<file path="src/rtl/ahb_apb_pkg.sv">
// Shared definitions for the AHB-Lite to APB4 bridge: bus encodings,
// the bridge state type and the write byte-strobe helper.
package ahb_apb_pkg;

   localparam logic [1:0] HTRANS_IDLE   = 2'b00;
   localparam logic [1:0] HTRANS_BUSY   = 2'b01;
   localparam logic [1:0] HTRANS_NONSEQ = 2'b10;
   localparam logic [1:0] HTRANS_SEQ    = 2'b11;

   localparam logic [1:0] HRESP_OKAY    = 2'b00;
   localparam logic [1:0] HRESP_ERROR   = 2'b01;

   typedef enum logic [2:0] {
      ST_IDLE   = 3'd0,
      ST_WDATA  = 3'd1,
      ST_SETUP  = 3'd2,
      ST_ACCESS = 3'd3,
      ST_ERR1   = 3'd4,
      ST_ERR2   = 3'd5
   } bridge_state_t;

   // Byte lanes covered by a transfer of 2**size bytes at the given low
   // address bits, aligned to the transfer size. Computed for an 8-lane bus;
   // narrower buses keep the low lanes and pass a zero in addr_lsbs[2].
   function automatic logic [7:0] calc_pstrb(input logic [2:0] size,
                                             input logic [2:0] addr_lsbs);
      logic [7:0] base;
      logic [2:0] offs;
      case (size)
         3'd0: begin
            base = 8'h01;
            offs = addr_lsbs;
         end
         3'd1: begin
            base = 8'h03;
            offs = {addr_lsbs[2:1], 1'b0};
         end
         3'd2: begin
            base = 8'h0F;
            offs = {addr_lsbs[2], 2'b00};
         end
         default: begin
            base = 8'hFF;
            offs = 3'd0;
         end
      endcase
      return base << offs;
   endfunction

endpackage

</file>
<file path="src/rtl/apb_resp_mux.sv">
// Combinational return-path selector: picks PRDATA/PREADY/PSLVERR of the
// addressed APB slave. Indices with no slave behind them return all zeros.
module apb_resp_mux #(
   parameter int NUM_SLAVES = 4,
   parameter int DATA_WIDTH = 32,
   parameter int IDX_W      = 2
) (
   input  logic [IDX_W-1:0]               sel_idx,
   input  logic [NUM_SLAVES*DATA_WIDTH-1:0] prdata,
   input  logic [NUM_SLAVES-1:0]          pready,
   input  logic [NUM_SLAVES-1:0]          pslverr,
   output logic [DATA_WIDTH-1:0]          rdata,
   output logic                           ready,
   output logic                           slverr
);

   logic [NUM_SLAVES-1:0] hit_s;

   // Decode the slave index into a one-hot hit vector.
   always_comb begin
      hit_s = '0;
      for (int i = 0; i < NUM_SLAVES; i++) begin
         hit_s[i] = (sel_idx == IDX_W'(i));
      end
   end

   // AND-OR merge of the hit slave's response; other slaves are masked out.
   always_comb begin
      rdata  = '0;
      ready  = 1'b0;
      slverr = 1'b0;
      for (int i = 0; i < NUM_SLAVES; i++) begin
         rdata  = rdata  | ({DATA_WIDTH{hit_s[i]}} & prdata[i*DATA_WIDTH +: DATA_WIDTH]);
         ready  = ready  | (hit_s[i] & pready[i]);
         slverr = slverr | (hit_s[i] & pslverr[i]);
      end
   end

endmodule

</file>
<file path="src/rtl/ahb_to_apb4_bridge.sv">
// AHB-Lite slave to APB4 master bridge. One transfer in flight; reads go
// straight to SETUP, writes take one extra cycle to capture HWDATA. Slave
// index comes from HADDR[SLV_SEL_LSB +: idx_w]; unmapped indices and PSLVERR
// produce the two-cycle AHB ERROR response.
// Optional build macro APB_TIMEOUT_EN adds an ACCESS-phase watchdog that
// aborts with ERROR after TIMEOUT_CYCLES cycles of PREADY low.
module ahb_to_apb4_bridge
   import ahb_apb_pkg::*;
#(
   parameter int ADDR_WIDTH     = 32,
   parameter int DATA_WIDTH     = 32,
   parameter int NUM_SLAVES     = 4,
   parameter int SLV_SEL_LSB    = 12,
   parameter int TIMEOUT_CYCLES = 256
) (
   input  logic                           HCLK,
   input  logic                           HRESETn,
   input  logic                           HSEL,
   input  logic [ADDR_WIDTH-1:0]          HADDR,
   input  logic [1:0]                     HTRANS,
   input  logic                           HWRITE,
   input  logic [2:0]                     HSIZE,
   input  logic [3:0]                     HPROT,
   input  logic                           HREADY_IN,
   input  logic [DATA_WIDTH-1:0]          HWDATA,
   output logic [DATA_WIDTH-1:0]          HRDATA,
   output logic [1:0]                     HRESP,
   output logic                           HREADY_OUT,
   output logic [NUM_SLAVES-1:0]          PSEL,
   output logic                           PENABLE,
   output logic [ADDR_WIDTH-1:0]          PADDR,
   output logic                           PWRITE,
   output logic [DATA_WIDTH-1:0]          PWDATA,
   output logic [DATA_WIDTH/8-1:0]        PSTRB,
   output logic [2:0]                     PPROT,
   input  logic [NUM_SLAVES*DATA_WIDTH-1:0] PRDATA,
   input  logic [NUM_SLAVES-1:0]          PREADY,
   input  logic [NUM_SLAVES-1:0]          PSLVERR
);

   localparam int STRB_W = DATA_WIDTH / 8;
   localparam int IDX_W  = (NUM_SLAVES > 1) ? $clog2(NUM_SLAVES) : 1;
   // One extra bit so the slave count itself is representable.
   localparam logic [IDX_W:0]          SLV_LIMIT = (IDX_W + 1)'(NUM_SLAVES);
   localparam logic [NUM_SLAVES-1:0]   PSEL_BASE = NUM_SLAVES'(1);

   bridge_state_t           state_r;
   logic [IDX_W-1:0]        idx_r;
   logic [NUM_SLAVES-1:0]   psel_r;
   logic                    penable_r;
   logic [ADDR_WIDTH-1:0]   paddr_r;
   logic                    pwrite_r;
   logic [DATA_WIDTH-1:0]   pwdata_r;
   logic [STRB_W-1:0]       pstrb_r;
   logic [2:0]              pprot_r;

   logic                    active_s;
   logic                    accept_s;
   logic [IDX_W-1:0]        haddr_idx_s;
   logic                    unmapped_s;
   logic [2:0]              lsbs_s;
   logic [7:0]              strb_full_s;
   logic [STRB_W-1:0]       strb_s;
   logic                    hready_s;
   logic [1:0]              hresp_s;
   logic [DATA_WIDTH-1:0]   hrdata_s;
   logic                    complete_ok_s;
   logic [DATA_WIDTH-1:0]   sel_rdata_s;
   logic                    sel_ready_s;
   logic                    sel_err_s;
   logic                    tmo_hit_s;
   logic                    unused_prot_s;

   assign unused_prot_s = ^HPROT[3:2];

   apb_resp_mux #(
      .NUM_SLAVES (NUM_SLAVES),
      .DATA_WIDTH (DATA_WIDTH),
      .IDX_W      (IDX_W)
   ) u_resp_mux (
      .sel_idx (idx_r),
      .prdata  (PRDATA),
      .pready  (PREADY),
      .pslverr (PSLVERR),
      .rdata   (sel_rdata_s),
      .ready   (sel_ready_s),
      .slverr  (sel_err_s)
   );

   // Only NONSEQ/SEQ request work; IDLE and BUSY get a zero-wait OKAY.
   always_comb begin
      case (HTRANS)
         HTRANS_NONSEQ, HTRANS_SEQ:  active_s = 1'b1;
         HTRANS_IDLE,   HTRANS_BUSY: active_s = 1'b0;
         default:                    active_s = 1'b0;
      endcase
   end

   // Address-phase decode: slave index, unmapped check, write strobes.
   always_comb begin
      haddr_idx_s = HADDR[SLV_SEL_LSB +: IDX_W];
      unmapped_s  = ({1'b0, haddr_idx_s} >= SLV_LIMIT);
      if (DATA_WIDTH == 64) begin
         lsbs_s = HADDR[2:0];
      end else begin
         lsbs_s = {1'b0, HADDR[1:0]};
      end
      strb_full_s = calc_pstrb(HSIZE, lsbs_s);
      strb_s      = strb_full_s[STRB_W-1:0];
   end

   // AHB data-phase response, driven from the state and the selected slave.
   always_comb begin
      hready_s      = 1'b1;
      hresp_s       = HRESP_OKAY;
      hrdata_s      = '0;
      complete_ok_s = 1'b0;
      case (state_r)
         ST_IDLE: begin
            hready_s = 1'b1;
         end
         ST_WDATA, ST_SETUP: begin
            hready_s = 1'b0;
         end
         ST_ACCESS: begin
            complete_ok_s = sel_ready_s & ~sel_err_s;
            hready_s      = complete_ok_s;
            if (complete_ok_s && !pwrite_r) begin
               hrdata_s = sel_rdata_s;
            end else begin
               hrdata_s = '0;
            end
         end
         ST_ERR1: begin
            hready_s = 1'b0;
            hresp_s  = HRESP_ERROR;
         end
         ST_ERR2: begin
            hready_s = 1'b1;
            hresp_s  = HRESP_ERROR;
         end
         default: begin
            hready_s = 1'b1;
         end
      endcase
   end

   // A new transfer is taken only while this bridge is itself ready.
   assign accept_s = HSEL & active_s & HREADY_IN & hready_s;

`ifdef APB_TIMEOUT_EN
   localparam int CNT_W = ($clog2(TIMEOUT_CYCLES + 1) > 9) ? $clog2(TIMEOUT_CYCLES + 1) : 9;
   localparam logic [CNT_W-1:0] CNT_LAST = CNT_W'(TIMEOUT_CYCLES - 1);

   logic [CNT_W-1:0] tmo_cnt_r;

   // A late PREADY wins over the timeout because sel_ready_s gates the hit.
   assign tmo_hit_s = (state_r == ST_ACCESS) & ~sel_ready_s & (tmo_cnt_r == CNT_LAST);

   // Count ACCESS cycles spent waiting; restart on every SETUP.
   always_ff @(posedge HCLK or negedge HRESETn) begin
      if (!HRESETn) begin
         tmo_cnt_r <= '0;
      end else if (state_r == ST_SETUP) begin
         tmo_cnt_r <= '0;
      end else if ((state_r == ST_ACCESS) && !sel_ready_s) begin
         tmo_cnt_r <= tmo_cnt_r + CNT_W'(1);
      end else begin
         tmo_cnt_r <= tmo_cnt_r;
      end
   end
`else
   logic unused_tmo_s;

   assign tmo_hit_s    = 1'b0;
   assign unused_tmo_s = TIMEOUT_CYCLES[0];
`endif

   // Bridge FSM together with all registered APB outputs.
   always_ff @(posedge HCLK or negedge HRESETn) begin
      if (!HRESETn) begin
         state_r   <= ST_IDLE;
         idx_r     <= '0;
         psel_r    <= '0;
         penable_r <= 1'b0;
         paddr_r   <= '0;
         pwrite_r  <= 1'b0;
         pwdata_r  <= '0;
         pstrb_r   <= '0;
         pprot_r   <= 3'b000;
      end else if (accept_s) begin
         // Accept is only possible in IDLE, completing ACCESS or ERR2.
         paddr_r   <= HADDR;
         pwrite_r  <= HWRITE;
         pstrb_r   <= HWRITE ? strb_s : '0;
         pprot_r   <= {~HPROT[0], 1'b1, HPROT[1]};
         idx_r     <= haddr_idx_s;
         penable_r <= 1'b0;
         if (unmapped_s) begin
            state_r <= ST_ERR1;
            psel_r  <= '0;
         end else if (HWRITE) begin
            state_r <= ST_WDATA;
            psel_r  <= '0;
         end else begin
            state_r <= ST_SETUP;
            psel_r  <= PSEL_BASE << haddr_idx_s;
         end
      end else begin
         case (state_r)
            ST_IDLE: begin
               psel_r    <= '0;
               penable_r <= 1'b0;
            end
            ST_WDATA: begin
               pwdata_r <= HWDATA;
               psel_r   <= PSEL_BASE << idx_r;
               state_r  <= ST_SETUP;
            end
            ST_SETUP: begin
               penable_r <= 1'b1;
               state_r   <= ST_ACCESS;
            end
            ST_ACCESS: begin
               if (sel_ready_s) begin
                  psel_r    <= '0;
                  penable_r <= 1'b0;
                  state_r   <= sel_err_s ? ST_ERR1 : ST_IDLE;
               end else if (tmo_hit_s) begin
                  psel_r    <= '0;
                  penable_r <= 1'b0;
                  state_r   <= ST_ERR1;
               end else begin
                  state_r <= ST_ACCESS;
               end
            end
            ST_ERR1: begin
               psel_r    <= '0;
               penable_r <= 1'b0;
               state_r   <= ST_ERR2;
            end
            ST_ERR2: begin
               state_r <= ST_IDLE;
            end
            default: begin
               psel_r    <= '0;
               penable_r <= 1'b0;
               state_r   <= ST_IDLE;
            end
         endcase
      end
   end

   assign HREADY_OUT = hready_s;
   assign HRESP      = hresp_s;
   assign HRDATA     = hrdata_s;
   assign PSEL       = psel_r;
   assign PENABLE    = penable_r;
   assign PADDR      = paddr_r;
   assign PWRITE     = pwrite_r;
   assign PWDATA     = pwdata_r;
   assign PSTRB      = pstrb_r;
   assign PPROT      = pprot_r;

endmodule

</file>
<file path="config.mk">
export PLATFORM = ihp-sg13g2
export DESIGN_NAME = ahb_to_apb4_bridge
export DESIGN_NICKNAME = d
export VERILOG_FILES = /design/src/rtl/ahb_apb_pkg.sv /design/src/rtl/apb_resp_mux.sv /design/src/rtl/ahb_to_apb4_bridge.sv
export SDC_FILE = /design/constraint.sdc
export NUM_CORES = 1
export LEC_CHECK = 0
export ABC_AREA = 0
export ABC_CLOCK_PERIOD_IN_PS = 2300
export BUFFER_PORTS_ARGS = -buffer_cell sg13g2_buf_4
export CAP_MARGIN = 15
export CORE_MARGIN = 17
export CORE_UTILIZATION = 48
export DETAILED_ROUTE_END_ITERATION = 6
export PLACE_DENSITY = 0.88
export SLEW_MARGIN = 10
export SYNTH_ARGS = -nofsm -noshare
export SYNTH_HDL_FRONTEND = slang
export SYNTH_SLANG_ARGS = --single-unit
export TNS_END_PERCENT = 30
</file>
<file path="constraint.sdc">
create_clock -name HCLK -period 2.3 [get_ports HCLK]
set_clock_uncertainty 0.1 [all_clocks]
set_input_delay 0.345 -clock HCLK [delete_from_list [all_inputs] [get_ports HCLK]]
set_output_delay 0.345 -clock HCLK [all_outputs]
set_load 0.03 [all_outputs]
</file>
Word level (Yosys, flattened, before mapping)
Index checks and enable logic that the tools add are counted.
{ "totals": {"register_bits": 82, "input_bits": 214} }
{ "classes": {"n_eq_ne": 17, "shift": 3, "mux": 20, "bitwise": 28, "reduce_logical": 15} }
{ "op_table": {"columns": ["op", "count"], "rows": [
  ["bitwise AND 32 bit", 4],
  ["bitwise OR 32 bit", 3],
  ["two-way mux 32 bit", 2],
  ["one-hot mux 8 bit (3 select lines)", 1],
  ["two-way mux 4 bit", 4],
  ["one-hot mux 3 bit (5 select lines)", 1],
  ["bitwise AND 1 bit", 12],
  ["one-hot mux 4 bit (3 select lines)", 1],
  ["OR reduction 2 bit", 5],
  ["== test 3 x 2 -> 1 bit (second input constant)", 3],
  ["two-way mux 3 bit", 3],
  ["== test 2 bit (second input constant)", 4],
  ["<< shifter 1 x 2 -> 4 bit (first input constant)", 2],
  ["<< shifter 8 x 3 -> 4 bit", 1],
  ["== test 3 x 1 -> 1 bit (second input constant)", 2],
  ["== test 3 bit (second input constant)", 2],
  ["zero test 3 bit", 2],
  ["bitwise OR 1 bit", 6],
  ["AND reduction 2 bit", 3],
  ["== test 2 x 1 -> 1 bit (second input constant)", 2],
  ["zero test 2 bit", 2],
  ["inequality test 2 x 1 -> 1 bit (second input constant)", 2],
  ["one-hot mux 1 bit (2 select lines)", 2],
  ["one-hot mux 2 bit (2 select lines)", 1],
  ["other kinds (9)", 13]
]} }

Depth between registers and ports, before layout
Gate-level depths: netlist of the first run.
{ "depth": {"depth_word": 11, "ltp_mapped": 10, "ltp_nobuf": 5} }

Hierarchy
From an unflattened synthesis of the first run, not the netlist that was laid out.
{ "hier_totals": {"hier_cells": 310, "hier_area_um2": 7852.7} }
{ "by_module_without_submodules": {"columns": ["mod", "instances", "cells_each", "area_each_um2", "seq_area_each_um2"], "rows": [
  ["ahb_to_apb4_bridge", 1, 268, 6319.5, 3919.1],
  ["apb_resp_mux", 1, 42, 1533.2, 0.0]
]} }

Least setup slack after synthesis of the first run
OpenSTA, ideal clock, no wires.
{ "synth_timing": {"path_type": "reg2out", "from": "reg idx_r[0]", "to": "out HRDATA[10]", "arrival_time_ns": 1.318, "setup_slack_ns": 0.537, "stages_incl_launch_ff": 7, "path_buffers": 2, "path_cell_list": "dfrbpq_1 buf_8 mux4_1 or2_2 nor3_2 buf_8 and2_1"} }
{ "synth_between": {"elab_chain_cells": 10, "elab_cells_between_ends": 30, "cone_classes": "eq/ne: 3; mux: 2; bitwise: 23; reduce/logical: 2"} }
{ "synth_lines": {"columns": ["element", "line_no", "source"], "rows": [
  ["start, declared", "ahb_to_apb4_bridge.sv:48", "logic [IDX_W-1:0] idx_r;"],
  ["start signal, assigned", "ahb_to_apb4_bridge.sv:197", "idx_r <= haddr_idx_s;"],
  ["== test 2 x 1 -> 1 bit / zero test 2 bit (equally long branches)", "apb_resp_mux.sv:23", "hit_s[i] = (sel_idx == IDX_W'(i));"],
  ["bitwise AND 1 bit", "apb_resp_mux.sv:35", "slverr = slverr | (hit_s[i] & pslverr[i]);"],
  ["bitwise OR 1 bit (3 in series)", "apb_resp_mux.sv:35", null],
  ["NOT 1 bit", "ahb_to_apb4_bridge.sv:126", "complete_ok_s = sel_ready_s & ~sel_err_s;"],
  ["bitwise AND 1 bit", "ahb_to_apb4_bridge.sv:126", null],
  ["logical AND 1 bit", "ahb_to_apb4_bridge.sv:128", "if (complete_ok_s && !pwrite_r) begin"],
  ["two-way mux 32 bit *", "ahb_to_apb4_bridge.sv:128", null],
  ["two-way mux 32 bit *", "ahb_to_apb4_bridge.sv:118", "case (state_r)"],
  ["end, declared", "ahb_to_apb4_bridge.sv:26", "output logic [DATA_WIDTH-1:0] HRDATA,"]
]} }
Every way passes the cells marked *; elsewhere a longest branch is shown, timed or not.

Worst setup path in the final report of the first run
{ "layout_timing": {"from": "reg idx_r[0]", "to": "out HRDATA[20]"} }
Same word-level chain as after synthesis.

==> results.md, run 1 <==
- Mapped Avg Cell Area: roughly 25 um2
- Switching pwr: roughly 2.3 mW
- Die height: 164 um
- Initial DRC count: 250
- R2R Path Start: state_r[0]
- Worst Path Required: 1.86 ns
- Detail Route Antenna Nets: 0
- FILL cells: 586
- Detailed placer's ending HPWL: between 20000 and 25000 um
- Clock power share: between 10 and 15%
- Tcrit/Tclk final: between 90 and 100%
- CTS sink cnt: 80
- Gpl congestion: around 0.59
- Pint: roughly 5.3 mW
- Post-synthesis cell count: between 300 and 400
- Syn nets: roughly 540
- Max-fanout violation count: 1
- P_leak: approximately 350 nW
- Max-cap violations: 0
- Area of the multi-input gates: 0.00350 mm2
- Sequential area share after synthesis: about half
- FMAX: ~0.47 GHz
- Slew Limit Fails: 0
- Slew HR: between 80% and 90%
- Failing checks: fanout limit
- Crit path arrival time: 1.69 ns
- GR Util All Layers: 13.0%
- Most frequent cells in the layout: buf_4 (322), dfrbpq_1 (79), mux2_1 (73), and2_1 (37), buf_1 (34)
- RSZ-0062 raised after global routing: false
- RR Endpoint: PADDR[16]
- Worst R2R Path Depth: 8
- Die W: between 150 and 200 um
- Die ar.: about 0.027 mm2
- Setup CP Type: reg -> out
- Grt ovf: 0
- CP Launch Type: register
- # hold bufs at CTS: 0
- Avg WL per Cell: 38.5 um
- Setup ws final: roughly 0.16 ns
- Nets: just under 900
- Seq pwr share: 41.3%
- CTS tree: built
- Most area-consuming cells after synthesis: dfrbpq_1 (49%), mux2_1 (16%), mux4_1 (16%)
- Share of cells above drive strength 1: around 53%
- Std-Cell Rows: 33
- Reg clk slew, reported paths: about 0.040 ns
- Synth area leader: dfrbpq_1
- First drt pass iteration count: 4
- Clock Latency Late Sink: approximately 0.33 ns
- Place WS: around 0.28 ns
- Pwr dens: between 500 and 600 mW/mm2
- Unique cell type count in the Yosys netlist: 31
- HP Class: in -> reg
- Post-route insts no fill: 675
- TritonCTS Buffers: 17
- IO Count: between 300 and 400
- Final Setup Violations: 0
- Status: complete, but fails checks
- Gate power share: between 40% and 50%
- Largest net degree at the start of global routing: 17
- Via-to-Cell Ratio: around 6.0
- Switch share: between 20 and 30%
- Tap Count: 0
- Vias in the first global route: ~4400
- Final Cell Area: about 0.013 mm2
- Tmin final: roughly 2.1 ns
- Remaining DRCs: 0
- Syn Std Cell Area: a little over 0.008 mm2
- Placed cell area: roughly 0.012 mm2
- Core area: 0.0161 mm2
- Post-Route WL: 26000 um
- First-pass GRT wire length: 36900 um
- Initial Util: 50.1%
- Max H-tree Level: 4
- Max Root-Sink Buffers: 2
- Register area: slightly below 0.004 mm2
- Area grow syn2layout: 59.5%
- Peak supply drop: approximately 8.5 mV
- Most common cell after layout, fill and taps aside: buf_4
- Vias post-DR: slightly above 4000
- ANT cells: 0
- Worst setup EP type: output port
- Crit path from: idx_r[0]
- Antenna violations before repair: 0
- Measured slew at the worst slew-check pin: around 0.33 ns
- Root buf cell: buf_4
- Reg2reg setup slack: 0.39 ns
- Synth warn: 1
- Post-synthesis register bit count: 80
- Ys flop type: dfrbpq_1
- Top-area cell type share of the netlist area: approximately 49%
- Fin. Hold Viols: 0
- Worst-path fanout max: 8
- Port bufs: roughly 320
- Post-route setup TNS: 0 ns
- Dpl cells: roughly 660
- End point of the critical path: HRDATA[20]
[power by group through the flow]
stage	combinational, mW	sequential, mW	clock [mW]
floorplan	1.76	3.62	0
detailed placement	3.56	3.13	0
CTS	3.57	3.12	0.883
finish	3.56	3.11	0.873
global route	3.74	3.17	0.933
global placement	3.47	3.10	0
[cells in the mapped netlist, types with 2 or more instances]
master,instances
nor2_1,5
a21oi_1,6
mux2_1,73
o21ai_1,16
inv_1,8
or2_1,2
buf_8,7
nand2b_1,3
buf_2,3
and2_2,2
nand2_1,2
nor2b_1,6
a22oi_1,5
buf_16,6
buf_1,10
mux4_1,33
dfrbpq_1,80
inv_2,2
buf_4,3
nor4_1,4
and2_1,37
[worst min-delay path by stage]
stage | start | endpoint | cells after the start
finish | HWDATA[13] | PWDATA[13] | 2
floorplan | state_r[0] | PENABLE | 2
global placement | PPROT[1] | PPROT[1] | 1
global route | HADDR[20] | PADDR[20] | 2
detailed placement | PPROT[1] | PPROT[1] | 1
CTS | HWDATA[13] | PWDATA[13] | 2
[state kept, by name, summed over array words and instances, names as in the netlist]
register and flops:
PADDR 31, PSEL 4, PPROT 3, PWDATA 32, idx_r 1, state_r 3, PSTRB 4, PWRITE 1
PENABLE 1
[final cells by class]
cell class | count | area share (%)
sequential | 80 | 30.5
tie | 1 | 0.0564
multi-input combinational | 203 | 27.2
timing repair buffer | 364 | 38.8
inverter | 10 | 0.451
clock buffer | 17 | 3.05
[stage by stage]
stage                     hold WS, ns  util [%]  total power, mW
after floorplan                 0.243         -             5.38
after global placement          0.177      77.4             6.58
after detailed placement        0.178      77.4             6.68
after CTS                      0.0870      79.8             7.57
after global routing           0.0694      79.9             7.85
final                          0.0996      79.9             7.55
[kinds of logic (layout without fill, tap and decap cells)]
| logic type | after synthesis | in the layout | synth area share, % |
|---|---|---|---|
| flops | 80 | 80 | 48.6 |
| compound gates | 29 | 29 | 3.51 |
| xor+xnor | 1 | 1 | 0.180 |
| buf+inv | 39 | 391 | 7.92 |
| other cells | 1 | 1 | 0.0900 |
| simple gates | 67 | 67 | 7.71 |
| mux | 106 | 106 | 32.0 |
[critical path, cell delays in order (launching register included)]
cell	delay, ns
dfrbpq_2	0.23
buf_2	0.17
buf_1	0.21
buf_2	0.24
mux4_1	0.31
and2_1	0.11
buf_4	0.09
[per-layer routing]
layer,share of wire [%],wire length (um),vias up,track usage [%]
Metal3,37,9560,102,17.1
Metal5,0,0,-,0
Metal2,61,15800,1938,36.8
Metal1,-,-,1982,-
Metal4,2.5,647,0,0.324
[what timing repair did]
item	CTS	global route
gates resized for setup	3	4
setup buffers	0	0
setup endpoints to repair	15	27
(Power assumes the default switching activity.)
==> inputs of run 2 (changes only) <==
- CAP_MARGIN: 15 -> default
- CORE_ASPECT_RATIO: default -> 0.6
==> results.md, run 2 (synthesized netlist as in run 1, its figures left out) <==
- Status: complete, but fails checks
- Failing checks: fanout limit
- Final Setup Violations: 0 (unchanged)
- Tmin final: 2.13 ns (-0.00322 ns)
- Crit path arrival time: 1.69 ns (about the same)
- Grt ovf: 0 (unchanged)
- Max-cap violations: 0 (unchanged)
- Worst R2R Path Depth: 9 (+1)
- Post-Route WL: 23800 um (-8.2%)
- RR Endpoint: PADDR[2]
- Worst hold path startpoint: HADDR[30]
- Worst Path Required: 1.86 ns (about the same)
- Slew HR: 84.6% (-2.3 points)
- Slew Limit Fails: 0 (unchanged)
- Peak supply drop: 5.04 mV (-41%)
- Reg clk slew, reported paths: 0.03 ns (about the same)
- Post-route insts no fill: 678 (+0.44%)
- Die ar.: 0.0271 mm2 (+1.1%)
- Root buf cell: buf_8
- CTS tree: built
- P_leak: 356 nW (+1.6%)
- Core area: 0.0164 mm2 (+1.9%)
- Area grow syn2layout: 64.5%
- Fin. Hold Viols: 0 (unchanged)
- Initial Util: 49.1% (-0.95 points)
- Measured slew at the worst slew-check pin: 0.386 ns (+0.0566 ns)
- Detailed placer's ending HPWL: 21000 um (-7.7%)
- TritonCTS Buffers: 17 (unchanged)
- Most frequent cells in the layout: buf_4 (321), dfrbpq_1 (79), mux2_1 (73), and2_1 (37), buf_1 (34)
- Max-fanout violation count: 1 (unchanged)
- Vias post-DR: 3826 (-4.9%)
- Setup ws final: 0.167 ns (+0.00322 ns)
- Worst hold path depth: 2 (unchanged)
- Worst setup EP type: output port
- Setup CP Type: reg -> out
- Tap Count: 0 (unchanged)
- Max H-tree Level: 4 (unchanged)
- Place WS: 0.270 ns (-0.0107 ns)
- First-pass GRT wire length: 33800 um (-8.4%)
- Vias in the first global route: 4276 (-1.9%)
- Port bufs: 321 (unchanged)
- Post-route setup TNS: 0 ns (unchanged)
- Clock Latency Late Sink: 0.29 ns (-0.04 ns)
- ANT cells: 0 (unchanged)
- IO Count: 326 (unchanged)
- Hold worst-path end: PADDR[30]
- HP Class: in -> reg
- Nets: 894 (+0.34%)
- Gpl congestion: 0.604 (+2.2%)
- Std-Cell Rows: 26 (-21%)
- FMAX: 0.469 GHz (+0.15%)
- Number of flip-flops in the largest register: 32 (unchanged)
- Remaining DRCs: 0 (unchanged)
- Initial DRC count: 173 (-31%)
- CP Launch Type: register
- Die W: 201 um (+23%)
- Dpl cells: 658 (unchanged)
- First drt pass iteration count: 4 (unchanged)
- Detail Route Antenna Nets: 0 (unchanged)
- Max Root-Sink Buffers: 2 (unchanged)
- Pwr dens: 613 mW/mm2 (+4.4%)
- # hold bufs at CTS: 0 (unchanged)
- Via-to-Cell Ratio: 5.64 (-5.3%)
- FILL cells: 588 (+0.34%)
- Reg2reg setup slack: 0.47 ns (+0.08 ns)
- R2R Path Start: PADDR[13]
- Worst-path fanout max: 8 (unchanged)
- CTS sink cnt: 80 (unchanged)
- Antenna violations before repair: 0 (unchanged)
- Share of cells above drive strength 1: 53.1% (+0.21 points)
- GR Util All Layers: 11.5% (-1.4 points)
- RSZ-0062 raised after global routing: false
- Largest net degree at the start of global routing: 17 (unchanged)
- Most common cell after layout, fill and taps aside: buf_4
- Tcrit/Tclk final: 92.7% (-0.14 points)
- Avg WL per Cell: 35.2 um (-8.7%)
- Die height: 134 um (-18%)
[run 2: final cells by class]
cell class | instances | area, um2 | share of cell area (%)
Clock buffer | 17 | 749 | 5.65
Inverter | 10 | 58.1 | 0.438
Multi-Input combinational cell | 203 | 3500 | 26.4
Sequential cell | 80 | 3920 | 29.6
Tie cell | 1 | 7.26 | 0.0547
Timing Repair Buffer | 367 | 5030 | 37.9
[run 2: worst max-delay path: stages (launching register included)]
cell	delay, ns
dfrbpq_1	0.23
buf_1	0.17
buf_1	0.28
buf_2	0.27
mux4_1	0.28
and2_1	0.09
buf_4	0.09
[run 2: worst max path at each step]
stage | from | end | slack, ns
floorplan | idx_r[0] | HRDATA[10] | 0.54
global placement | PSLVERR[3] | HRDATA[23] | 0.32
detailed placement | PADDR[13] | HRDATA[17] | 0.27
CTS | idx_r[0] | HRDATA[20] | 0.001
global route | PADDR[13] | HRDATA[5] | 0.05
finish | idx_r[0] | HRDATA[20] | 0.17
[run 2: timing repair]
item	4_1_cts	5_1_grt
endpoints found under the setup margin	13	21
setup buffers	3	0
pin swaps	1	0
gates resized for setup	0	2
[run 2: power by group]
group	total (mW)	internal, mW	switching, mW
registers	3.11	2.83	0.286
clock network	1.47	1.04	0.428
logic	3.55	1.96	1.58
total	8.13	5.83	2.30
[run 2: routing by layer]
metal / part of all wire [%] / GRT usage [%] / vias up / wire length [um]
Metal5: 0.059 / 0 / - / 14
Metal4: 0.81 / 0 / 3 / 194
Metal3: 47 / 19.3 / 41 / 11100
Metal2: 53 / 27.8 / 1796 / 12500
Metal1: - / - / 1986 / -
[run 2: stage by stage]
step                      power (mW)  utilization [%]  cell area [um2]  hold slack, ns
after detailed placement        6.68             76.1            12500           0.182
final                           8.13             80.8            13300           0.145
after floorplan                 5.38                -             8070           0.243
after global placement          6.58             76.1            12500           0.176
after CTS                       8.17             80.8            13300           0.120
after global routing            8.43             80.8            13300           0.122
